## src/rtl/arb_pkg.sv

```systemverilog
// ---------------------------------------------------------------------------
// arb_pkg -- shared definitions for the FIFO write arbiters.
//
// Contents:
//   ST_IDLE / ST_GRANT  one-bit FSM state encoding (nobody owns / one owner)
//   BEAT_CNT_W          width of the per-grant beat counter
//   MAX_NREQ            largest requester count the helpers support
//   onehot_to_idx()     one-hot (up to MAX_NREQ bits) to binary index
// ---------------------------------------------------------------------------
package arb_pkg;

  localparam logic [0:0] ST_IDLE  = 1'b0;
  localparam logic [0:0] ST_GRANT = 1'b1;

  localparam int BEAT_CNT_W = 4;
  localparam int MAX_NREQ   = 8;

  // OR-encoder: valid for one-hot or all-zero input (zero maps to index 0).
  function automatic logic [2:0] onehot_to_idx(input logic [MAX_NREQ-1:0] oh);
    logic [2:0] idx;
    idx = '0;
    for (int i = 0; i < MAX_NREQ; i++) begin
      if (oh[i]) begin
        idx = idx | 3'(i);
      end
    end
    return idx;
  endfunction

endpackage

```

## src/rtl/rr_pick.sv

```systemverilog
// ---------------------------------------------------------------------------
// rr_pick -- combinational round-robin search.
//
// Returns the first requesting index searched upward from (last+1) mod NREQ,
// wrapping around. The index 'last' itself is checked last, so it only wins
// when it is the sole requester.
//
// Ports:
//   req    [NREQ-1:0]  request vector
//   last   [IDXW-1:0]  most recent owner index
//   pick   [NREQ-1:0]  one-hot winner (zero when no request)
//   valid              at least one request present
// ---------------------------------------------------------------------------
module rr_pick #(
  parameter int  NREQ = 4,
  localparam int IDXW = $clog2(NREQ)
) (
  input  logic [NREQ-1:0] req,
  input  logic [IDXW-1:0] last,
  output logic [NREQ-1:0] pick,
  output logic            valid
);

  logic [IDXW-1:0]   start;
  logic [2*NREQ-1:0] dbl;
  logic [NREQ-1:0]   rot_lo;
  logic [NREQ-1:0]   low_oh;

  assign start = (last == IDXW'(NREQ - 1)) ? '0 : last + IDXW'(1);

  // Rotate so the search origin sits at bit 0, isolate the lowest set bit,
  // then rotate the one-hot result back into place.
  assign dbl    = {req, req};
  assign rot_lo = NREQ'(dbl >> start);
  assign low_oh = rot_lo & (~rot_lo + NREQ'(1));
  assign pick   = NREQ'(({low_oh, low_oh} << start) >> NREQ);
  assign valid  = |req;

endmodule

```

## src/rtl/fifo_write_arbiter.sv

```systemverilog
// ---------------------------------------------------------------------------
// fifo_write_arbiter -- round-robin arbiter granting NREQ requesters bursts
// of up to MAX_BURST beats into one shared FIFO write port. Holds no storage.
//
// Ports:
//   clk            rising-edge clock
//   reset_n        asynchronous active-low reset
//   req            per-requester write request
//   data           requester i data on [i*WIDTH +: WIDTH]
//   fifo_full      full flag from the shared FIFO (stalls the burst)
//   grant          registered one-hot (or zero) ownership vector
//   ack            combinational beat-accepted strobe per requester
//   fifo_write_en  combinational FIFO write enable (= |ack)
//   fifo_data_in   combinational FIFO write data (0 when nobody owns)
//   busy           registered, high while an owner exists
// ---------------------------------------------------------------------------
module fifo_write_arbiter
  import arb_pkg::*;
#(
  parameter int WIDTH     = 1,
  parameter int NREQ      = 4,
  parameter int MAX_BURST = 4
) (
  input  logic                  clk,
  input  logic                  reset_n,
  input  logic [NREQ-1:0]       req,
  input  logic [NREQ*WIDTH-1:0] data,
  input  logic                  fifo_full,
  output logic [NREQ-1:0]       grant,
  output logic [NREQ-1:0]       ack,
  output logic                  fifo_write_en,
  output logic [WIDTH-1:0]      fifo_data_in,
  output logic                  busy
);

  localparam int IDXW = $clog2(NREQ);

  logic [0:0]            state_reg, state_next;
  logic [NREQ-1:0]       grant_reg, grant_next;
  logic [BEAT_CNT_W-1:0] beat_cnt_reg, beat_cnt_next;
  logic [IDXW-1:0]       last_reg, last_next;

  logic [NREQ-1:0]       pick;
  logic                  pick_valid;
  logic [IDXW-1:0]       pick_idx;
  logic                  owner_active;
  logic                  burst_last;
  logic                  release_now;
  logic [WIDTH-1:0]      masked_data [NREQ];

  // last_reg always holds the current owner while granted, so the same
  // search serves both the IDLE->GRANT decision and the hand-over on release.
  rr_pick #(.NREQ(NREQ)) u_rr_pick (
    .req   (req),
    .last  (last_reg),
    .pick  (pick),
    .valid (pick_valid)
  );

  assign pick_idx = IDXW'(onehot_to_idx(MAX_NREQ'(pick)));

  // ---------------- combinational write path ----------------
  assign ack           = grant_reg & req & {NREQ{~fifo_full}};
  assign fifo_write_en = |ack;
  assign grant         = grant_reg;
  assign busy          = (state_reg == ST_GRANT);

  // AND-OR mux: grant is one-hot or zero, so zero grant yields zero data.
  for (genvar gi = 0; gi < NREQ; gi++) begin : g_data_mux
    assign masked_data[gi] = grant_reg[gi] ? data[gi*WIDTH +: WIDTH] : '0;
  end

  always_comb begin
    fifo_data_in = '0;
    for (int i = 0; i < NREQ; i++) begin
      fifo_data_in = fifo_data_in | masked_data[i];
    end
  end

  // ---------------- release decision ----------------
  assign owner_active = |(grant_reg & req);
  assign burst_last   = fifo_write_en &&
                        (beat_cnt_reg == BEAT_CNT_W'(MAX_BURST - 1));
  assign release_now  = (state_reg == ST_GRANT) && (!owner_active || burst_last);

  // ---------------- next-state logic ----------------
  always_comb begin
    state_next    = state_reg;
    grant_next    = grant_reg;
    beat_cnt_next = beat_cnt_reg;
    last_next     = last_reg;
    case (state_reg)
      ST_IDLE: begin
        if (pick_valid) begin
          state_next    = ST_GRANT;
          grant_next    = pick;
          beat_cnt_next = '0;
          last_next     = pick_idx;
        end
      end
      ST_GRANT: begin
        if (release_now) begin
          if (pick_valid) begin
            // Direct hand-over, no idle bubble.
            grant_next    = pick;
            beat_cnt_next = '0;
            last_next     = pick_idx;
          end else begin
            // last_reg keeps the released owner.
            state_next    = ST_IDLE;
            grant_next    = '0;
            beat_cnt_next = '0;
          end
        end else if (fifo_write_en) begin
          beat_cnt_next = beat_cnt_reg + BEAT_CNT_W'(1);
        end
      end
      default: begin
        state_next    = ST_IDLE;
        grant_next    = '0;
        beat_cnt_next = '0;
      end
    endcase
  end

  // ---------------- state registers ----------------
  always_ff @(posedge clk or negedge reset_n) begin
    if (!reset_n) begin
      state_reg    <= ST_IDLE;
      grant_reg    <= '0;
      beat_cnt_reg <= '0;
      last_reg     <= IDXW'(NREQ - 1);
    end else begin
      state_reg    <= state_next;
      grant_reg    <= grant_next;
      beat_cnt_reg <= beat_cnt_next;
      last_reg     <= last_next;
    end
  end

endmodule

```

## config.mk

```make
export PLATFORM = asap7
export DESIGN_NAME = fifo_write_arbiter
export DESIGN_NICKNAME = d
export VERILOG_FILES = /design/src/rtl/arb_pkg.sv /design/src/rtl/rr_pick.sv /design/src/rtl/fifo_write_arbiter.sv
export SDC_FILE = /design/constraint.sdc
export NUM_CORES = 1
export LEC_CHECK = 0
export ABC_AREA = 1
export BUFFER_PORTS_ARGS = -buffer_cell BUFx2_ASAP7_75t_R
export CAP_MARGIN = 20
export CORE_AREA = 1 1 6.7 6.9
export CORNER = WC
export CTS_CLUSTER_SIZE = 8
export DETAILED_ROUTE_END_ITERATION = 7
export DIE_AREA = 0 0 7.7 7.9
export PLACE_DENSITY_LB_ADDON = 0.12
export SYNTH_ARGS = -nofsm -noshare
export SYNTH_HDL_FRONTEND = slang
export SYNTH_SLANG_ARGS = --single-unit
export TNS_END_PERCENT = 5
```

## constraint.sdc

```tcl
# times in ps, capacitances in fF
create_clock -name clk -period 1025 [get_ports clk]
set_input_delay 51.25 -clock clk [delete_from_list [all_inputs] [get_ports clk]]
set_output_delay 51.25 -clock clk [all_outputs]
set_load 2 [all_outputs]
```

==> results of run 1 <==
-- logic make-up after synthesis --
family                 after synthesis
AND/OR/NAND/NOR                     62
AO/OA/AOI/OAI                       34
buffers and inverters               20
flip-flops                          11
XOR/XNOR                             2
other                                1
-- what timing repair did --
item | CTS | global route
hold buffers | 1 | 0
hold endpoints to repair | 11 | 0
resized for setup | 0 | 0
-- power groups by stage --
stage | registers (mW) | clock network [mW] | logic, mW
final | 0.0213 | 0.00904 | 0.0814
after global routing | 0.0216 | 0.00961 | 0.0863
after CTS | 0.0213 | 0.00918 | 0.0822
after detailed placement | 0.0216 | 0 | 0.0819
after global placement | 0.0214 | 0 | 0.0809
after floorplan | 0.0188 | 0 | 0.0751
-- critical path, cell delays in order, from the launching register on --
cell and delay (ps):
DFFASRHQNx1 181, INVx2 73, AND2x2 55, OAI21x1 27, NAND2x2 29, NOR2x2 31, AOI21x1 29, NOR2x1 37
NOR2x1 25, OAI21x1 22
-- cell usage in the layout (no fill, tap or decap), types with 2 or more instances in the layout --
master | netlist | final
INVx1 | 10 | 10
NAND2x1 | 18 | 18
OR3x1 | 3 | 3
DFFASRHQNx1 | 11 | 11
NOR2x1 | 23 | 23
AND2x2 | 10 | 10
INVx2 | 5 | 5
OR4x1 | 2 | 2
BUFx2 | 3 | 25
AO21x1 | 4 | 4
TIEHIx1 | 1 | 11
NAND2x2 | 2 | 2
AOI21x1 | 13 | 13
OAI21x1 | 14 | 14
-- area by class of cell --
cell class,count,area share
tie cells,11,0.0259
inverters,15,0.0392
flip-flops and latches,11,0.224
clock buffers,4,0.0227
well taps,42,0.0659
repair buffers,22,0.0863
multi-input cells,98,0.536
-- how the worst max path moves through the flow --
stage                      startpoint           to  cells past startpoint
after global routing      last_reg[0]     grant[1]                      9
after global placement    last_reg[0]     grant[1]                      9
after floorplan           last_reg[0]  last_reg[1]                      9
final                     last_reg[0]     grant[1]                      9
after detailed placement  last_reg[0]     grant[1]                      9
after CTS                 last_reg[0]     grant[1]                      9
-- per-stage QoR --
step | cell area [um^2] | cells
3_5_place_dp | 18.1 | 198
3_3_place_gp | 18.1 | 198
6_report | 18.6 | 203
4_1_cts | 18.6 | 203
2_1_floorplan | 15.8 | 140
5_1_grt | 18.6 | 203
-- routing by layer --
metal  share of wire  routed length (um)
M4             0.093                  26
M5             0.014                   4
M2              0.42                 118
M6                 0                   0
M7                 0                   0
M3              0.47                 132
==> results.md, run 1 <==
* CP arrival at 572 ps
* Fin util at 0.578
* Top_reg_cell synth: DFFASRHQNx1
* CORE AREA at 32.1 um^2
* Synth Instances at 130
* Antenna Violating Nets Remaining at 0
* Cell taking the most area after synthesis: DFFASRHQNx1
* Synth cell count leaders: NOR2x1, NAND2x1, OAI21x1, AOI21x1, DFFASRHQNx1
* M3 global-route usage at 0.124
* Nets at 173
* Area share of fa/ha/maj cells after synthesis at 0
* Outcome: complete, no violations
* Final setup vio count at 0
* Max-slew headroom at 0.322
* # diodes at 0
* Total gr overflow at 0
* Min Hold Slack at 10.5 ps
* Vias in the first global route at 1074
* I/O pin cnt at 22
* CP Launch Type: flop
* DPL Wire Length at 237 um
* Slew Viols, Final at 0
* Synth warnings at 1
* Cell Pwr Density at 6010 mW/mm^2
* Sequential Power Share at 0.190
* GP Congestion at 0.487
* Reg2Reg Capture Point: grant[1]
* Fin crit share at 0.524
* RSZ-0062 raised after global routing: no
* Crit-path max FO at 15
* Total CTS buffers at 3
* Final hold vios at 0
* Largest net degree at the start of global routing at 16
* Hold crit path type: in -> async
* Largest family of logic cells by synthesized area: simple AND/OR/NAND/NOR gates
* Area share of the leading cell type in the synthesized netlist at 0.272
* Maximum vdd drop at 3.99 mV
* Die Area at 60.8 um^2
* Port Buf Inserts at 21
* Post-CTS Setup Bufs at 0
* CTS tree: done
* Die Wd at 7.70 um
* Async SR Flop Fraction at 1.00
* Sequential area share after synthesis at 0.272
* First-pass DRT Iterations at 2
* Clock Sinks at 11
* Syn Std Cell Area at 15.4 um^2
* Clk pwr share at 0.081
* Pint at 0.0522 mW
* Share of layout cells above drive strength 1 at 0.298
* Worst path required time at 1059 ps
* GR peak layer: M2
* Detailed-route via count at 1103
* Post-DR wirelength/cell at 1.38 um
* GR Util M4 at 0.0185
* Simple-gate share of the synthesized area at 0.370
* Vias/cell at 5.43
* Clock-pin slew on the worst setup and hold paths at 35 ps
* Most frequent cell after synthesis: NOR2x1
* Final worst setup slack at 488 ps
* Reg2reg setup slack at 488 ps
* Comb pwr share at 0.729
* Number of H-tree levels at 1
* Synth unique cells at 25
* Clock latency on the worst-skew pair at 61 ps
* Setup CP Type: reg -> reg
* GR Util All Layers at 0.0614
* Number of fill cells in the layout at 194
* Sw Ratio at 0.531
* Worst R2R Path Depth at 9
* Switching power at 0.0593 mW
* Clk root buf: BUFx2
* Die Y at 7.90 um
* Placement Rows at 21
* Max Freq at 1.86 GHz
* WL final at 281 um
* First-pass GRT wire length at 480 um
* Compound-Gate Fraction of Synth Area at 0.257
* Initial Utilization at 0.478
* Synth area leaders: DFFASRHQNx1, NOR2x1, OAI21x1
* Remaining DRCs at 0
* Nature of the critical path endpoint: flop
* Worst slew pin tran at 217 ps
* Pre-CTS setup slack at 489 ps
* Iter 0 DRT Violations at 5
* GRT M2 Usage at 0.140
* Max Cap Viol at 0
* Clk_skew at 4.73 ps
* FF/Latch Area at 4.17 um^2
* Multi-input combinational cell area at 9.96 um^2
* Layout area overhead at 21.1%
* FF-to-FF Start: last_reg[0]
* Setup TNS at 0 ps
* Leakage at 166 nW
* Final worst path period need at 537 ps
* Avg Cell Area, Syn at 0.118 um^2
* XOR/XNOR Fraction of Synth Area at 0.0209
* Yosys reg bits at 11
* Max Root-Sink Buffers at 2
* Tot Pwr at 0.112 mW
Note: power is estimated with default switching activity, not from simulation.
==> inputs of run 2 (changes only) <==
- clock period: 1025 -> 560 ps (I/O delays scaled with it)
==> run 2 against run 1 <==
  * Cell count rose by 0.99%
  * Non-clock buffer count rose by 2
  * Hold slack improved by 1.7 ps
  * Cell area barely moved
  * Wire length fell by 6.0%
  * Largest power group unchanged
  * Clock power rose by 29%
  * First-iteration DRC count rose by 100%
  * Count of clock-buffer cells in the layout did not move
  * Sequential power rose by 69%
  * Sequential cell count did not move
  * Clock skew fell by 0.40 ps
==> results.md, run 2 (synthesized netlist as in run 1, its figures left out) <==
* Clk root buf: BUFx2
* Clock-pin slew on the worst setup and hold paths at 33 ps
* FF-to-FF Start: last_reg[0]
* WL final at 264 um
* Max Cap Viol at 0
* GP Congestion at 0.491
* Hold crit path type: in -> async
* Worst R2R Path Depth at 9
* Total gr overflow at 0
* Max-slew headroom at 0.629
* Clock latency on the worst-skew pair at 59 ps
* First-pass DRT Iterations at 2
* Nature of the critical path endpoint: flop
* Vias/cell at 5.42
* Detailed-route via count at 1112
* Pre-CTS setup slack at 79.6 ps
* Switching power at 0.108 mW
* Cells after DPL at 199
* Reg2Reg Capture Point: last_reg[1]
* RSZ-0062 raised after global routing: no
* Number of H-tree levels at 1
* Setup TNS at 0 ps
* Clk_skew at 4.34 ps
* GR Util All Layers at 0.0569
* Final worst setup slack at 80.5 ps
* Most frequent cells in the layout: BUFx2, NOR2x1, NAND2x1
* DPL Wire Length at 229 um
* Post-CTS Setup Bufs at 0
* Slew Viols, Final at 0
* Maximum vdd drop at 7.50 mV
* Fin crit share at 0.856
* Setup crit start: last_reg[0]
* CP Launch Type: flop
* Clock Sinks at 11
* Cell Pwr Density at 10700 mW/mm^2
* Nets at 175
* Initial Utilization at 0.478
* CORE AREA at 32.1 um^2
* CTS tree: done
* Most common cell after layout, fill and taps aside: BUFx2
* Post-DR wirelength/cell at 1.29 um
* Total CTS buffers at 3
* Share of layout cells above drive strength 1 at 0.307
* Clk pwr share at 0.059
* Die Wd at 7.70 um
* Port Buf Inserts at 21
* Outcome: complete, no violations
* Vias in the first global route at 1064
* Max Freq at 2.09 GHz
* Final setup vio count at 0
* Sequential Power Share at 0.181
* Pint at 0.0911 mW
* CP arrival at 514 ps
* Setup CP Type: reg -> reg
* Worst slew pin tran at 119 ps
* Reg2reg setup slack at 81 ps
* First-pass GRT wire length at 451 um
* Die Area at 60.8 um^2
* Layout area overhead at 21.2%
* Leakage at 165 nW
* Largest net degree at the start of global routing at 12
* Final hold vios at 0
* Placement Rows at 21
* Worst path required time at 595 ps
* Sw Ratio at 0.543
* Iter 0 DRT Violations at 10
* # diodes at 0
* Antenna Violating Nets Remaining at 0
* Comb pwr share at 0.761
* Max Root-Sink Buffers at 2
* Non-Filler Instances at 205
* Die Y at 7.90 um
* Remaining DRCs at 0
* Number of gates resized after CTS at 0
* I/O pin cnt at 22
* Crit-path max FO at 10
* Final worst path period need at 479 ps
[run 2: cell count changes in the layout (fill, tap and decap cells not counted)]
cell / before / now
BUFx2: 25 / 28
BUFx10: 1 / 0
[run 2: layout make-up]
type,count,area [um^2]
Clock buffer,4,0.292
Timing Repair Buffer,24,1.75
Sequential cell,11,4.17
Tap cell,42,1.22
Inverter,15,0.729
Fill cell,177,13.5
Tie cell,11,0.481
Multi-Input combinational cell,98,9.96
[run 2: worst max-delay path by stage]
stage,endpoint,cells past startpoint
3_3_place_gp,last_reg[1],9
6_report,last_reg[1],9
5_1_grt,last_reg[1],9
3_5_place_dp,last_reg[1],9
4_1_cts,last_reg[1],9
2_1_floorplan,last_reg[1],9
[run 2: through the flow]
| step | instance area [um^2] | hold WS [ps] | power (mW) | utilization |
|---|---|---|---|---|
| after floorplan | 15.8 | -14.8 | 0.172 | - |
| after global placement | 18.2 | 39.9 | 0.187 | 0.565 |
| after detailed placement | 18.2 | 40.4 | 0.189 | 0.565 |
| after CTS | 18.6 | 12.5 | 0.201 | 0.579 |
| after global routing | 18.6 | 11.2 | 0.209 | 0.579 |
| final | 18.6 | 12.2 | 0.200 | 0.579 |
[run 2: power by group through the flow]
stage / clock network [mW] / logic, mW / registers [mW]
after CTS: 0.0119 / 0.153 / 0.0361
after detailed placement: 0 / 0.152 / 0.0366
final: 0.0117 / 0.152 / 0.0361
after floorplan: 0 / 0.137 / 0.0344
after global placement: 0 / 0.151 / 0.0364
after global routing: 0.0125 / 0.160 / 0.0366
[run 2: timing repair]
item | in CTS | in global routing
endpoints found under the setup margin | 0 | 0
hold buffers | 2 | 0
endpoints found under the hold margin | 11 | 0
[run 2: routing by layer]
metal	part of all wire	GRT usage	wire [um]
M7	0	0	0
M6	0	0	0
M5	0.015	0.0159	4
M4	0.098	0.0178	26
M3	0.45	0.113	120
M2	0.42	0.130	112
[run 2: worst max-delay path: stages (launching register included)]
cell and delay [ps]:
DFFASRHQNx1 135, BUFx2 72, AND2x2 49, OAI21x1 28, NAND2x2 29, AOI21x1 33
AOI21x1 28, NAND2x1 35, AOI21x1 24, AOI21x1 21
==> inputs of run 3 (changes only) <==
- PLACE_DENSITY: unset -> 0.72
- PLACE_DENSITY_LB_ADDON: 0.12 -> unset
- clock period: 560 -> 500 ps (I/O delays scaled with it)
==> run 3 against run 2 <==
  * Sequential power is 11% higher
  * Sequential share of layout area down 0.24 points
  * Critical path type unchanged
  * Core utilization is 0.63 points higher
  * Maximum frequency rose by 5.2%
  * Largest cell class unchanged
  * Non-clock buffer count rose by 1
  * Critical endpoint is now grant[1]
  * Cell count increased by 0.49%
  * Global-route usage is 0.32 points higher
  * Register-to-register slack lost 36 ps
==> results.md, run 3 (synthesized netlist as in run 1, its figures left out) <==
* Sw Ratio at 0.531
* Slew Viols, Final at 0
* GP Congestion at 0.464
* Clk root buf: BUFx2
* Port Buf Inserts at 21
* Switching power at 0.122 mW
* Pint at 0.108 mW
* Clock-pin slew on the worst setup and hold paths at 34 ps
* Nets at 176
* Setup CP Type: reg -> reg
* M2 Wirelength at 111 um
* Placement Rows at 21
* Min Hold Slack at 6.95 ps
* Post-CTS Hold Buffers at 2
* Share of layout cells above drive strength 1 at 0.311
* GR Util All Layers at 0.0601
* Placed instance area at 18.2 um^2
* Fin util at 0.585
* CORE AREA at 32.1 um^2
* Clock Sinks at 11
* Multi-input combinational cell area at 9.96 um^2
* FF/Latch Area at 4.17 um^2
* Antenna Violating Nets Remaining at 0
* DR WL M4 at 22 um
* Maximum vdd drop at 7.37 mV
* Max Cap Viol at 0
* Worst path required time at 531 ps
* Tot Pwr at 0.230 mW
* Final hold vios at 0
* Comb pwr share at 0.746
* Final setup vio count at 0
* Slowest CP cell: DFFASRHQNx1
* CP Launch Type: flop
* Worst-path cell chain: BUFx2 > AND2x2 > OAI21x1 > NAND2x2 > NOR2x2 > AOI21x1 > NOR2x1 > NOR2x1 > OAI21x1
* Clock latency on the worst-skew pair at 60 ps
* Number of gates resized after CTS at 0
* Vias/cell at 5.41
* Most common cell after layout, fill and taps aside: BUFx2
* Detailed-route via count at 1115
* Post-route cell area at 18.8 um^2
* Total CTS buffers at 3
* Nature of the critical path endpoint: flop
* Leakage at 169 nW
* Clk_skew at 4.46 ps
* Initial Utilization at 0.478
* WL final at 275 um
* First-pass GRT wire length at 471 um
* Most frequent cells in the layout: BUFx2, NOR2x1, NAND2x1
* Iter 0 DRT Violations at 33
* RSZ-0062 raised after global routing: no
* Total gr overflow at 0
* Post-CTS Setup Bufs at 0
* Layout area overhead at 22.5%
* CTS tree: done
* Die Y at 7.90 um
* Setup TNS at 0 ps
* CP max stage delay at 123 ps
* Outcome: complete, no violations
* Largest net degree at the start of global routing at 12
* Fin crit share at 0.912
* Worst slew pin tran at 120 ps
* Die Area at 60.8 um^2
* Clk pwr share at 0.080
* # diodes at 0
* Vias in the first global route at 1078
* Number of fill cells in the layout at 183
* Max Freq at 2.19 GHz
* Hold crit path type: in -> async
* DPL Wire Length at 237 um
* Remaining DRCs at 0
* Number of H-tree levels at 1
* First-pass DRT Iterations at 2
* I/O pin cnt at 22
* Final worst path period need at 456 ps
* Max-slew headroom at 0.624
* Sequential Power Share at 0.174
* Cell Pwr Density at 12200 mW/mm^2
* Post-DR wirelength/cell at 1.33 um
* M3 wire len at 137 um
* CP arrival at 487 ps
* Crit-path max FO at 8
* Max Root-Sink Buffers at 2
* Die Wd at 7.70 um
run 3: cell count changes in the layout (fill, tap and decap cells not counted):
cell / before / now
BUFx10: 0 / 1
run 3: worst paths after layout:
| check | cells past startpoint | startpoint | slack, ps | endpoint |
|---|---|---|---|---|
| max | 9 | last_reg[0] | 44 | grant[1] |
| min | 3 | reset_n | 7 | beat_cnt_reg[0] |
| max reg2reg | 9 | last_reg[0] | 44 | grant[1] |
| min reg2reg | 1 | beat_cnt_reg[1] | 86 | beat_cnt_reg[1] |
| max in group asynchronous | 3 | reset_n | 439 | last_reg[0] |
| min in group clk | 2 | req[1] | 34 | busy |
run 3: power by group through the flow:
stage | Combinational [mW] | Sequential (mW) | Clock (mW)
after floorplan | 0.154 | 0.0386 | 0
after global placement | 0.169 | 0.0403 | 0
after detailed placement | 0.172 | 0.0407 | 0
after CTS | 0.173 | 0.0402 | 0.0187
after global routing | 0.180 | 0.0406 | 0.0195
final | 0.171 | 0.0401 | 0.0184
run 3: worst max-delay path, delay by kind of cell (launching register included):
kind / cells / cell delay [ps]
simple gates: 5 / 162
flops: 1 / 123
compound gates: 3 / 77
buf+inv: 1 / 63
run 3: metal layers:
layer,global-route usage,up-vias,share of wire
M2,0.131,596,0.40
M5,0.0188,0,0.015
M6,0,0,0
M7,0,-,0
M4,0.0157,10,0.080
M1,-,471,-
M3,0.126,38,0.50
run 3: final cells by class:
type                    instances  share of cell area
clock buffers                   4              0.0225
inverters                      15              0.0388
multi-input cells              98               0.529
flip-flops and latches         11               0.222
well taps                      42              0.0651
tie cells                      11              0.0256
repair buffers                 25              0.0969
run 3: metrics by stage:
| step | std cells | setup slack (ps) |
|---|---|---|
| after global placement | 200 | 54.6 |
| after CTS | 206 | 45.6 |
| after global routing | 206 | 28.7 |
| after floorplan | 140 | 73.0 |
| final | 206 | 44.2 |
| after detailed placement | 200 | 45.4 |
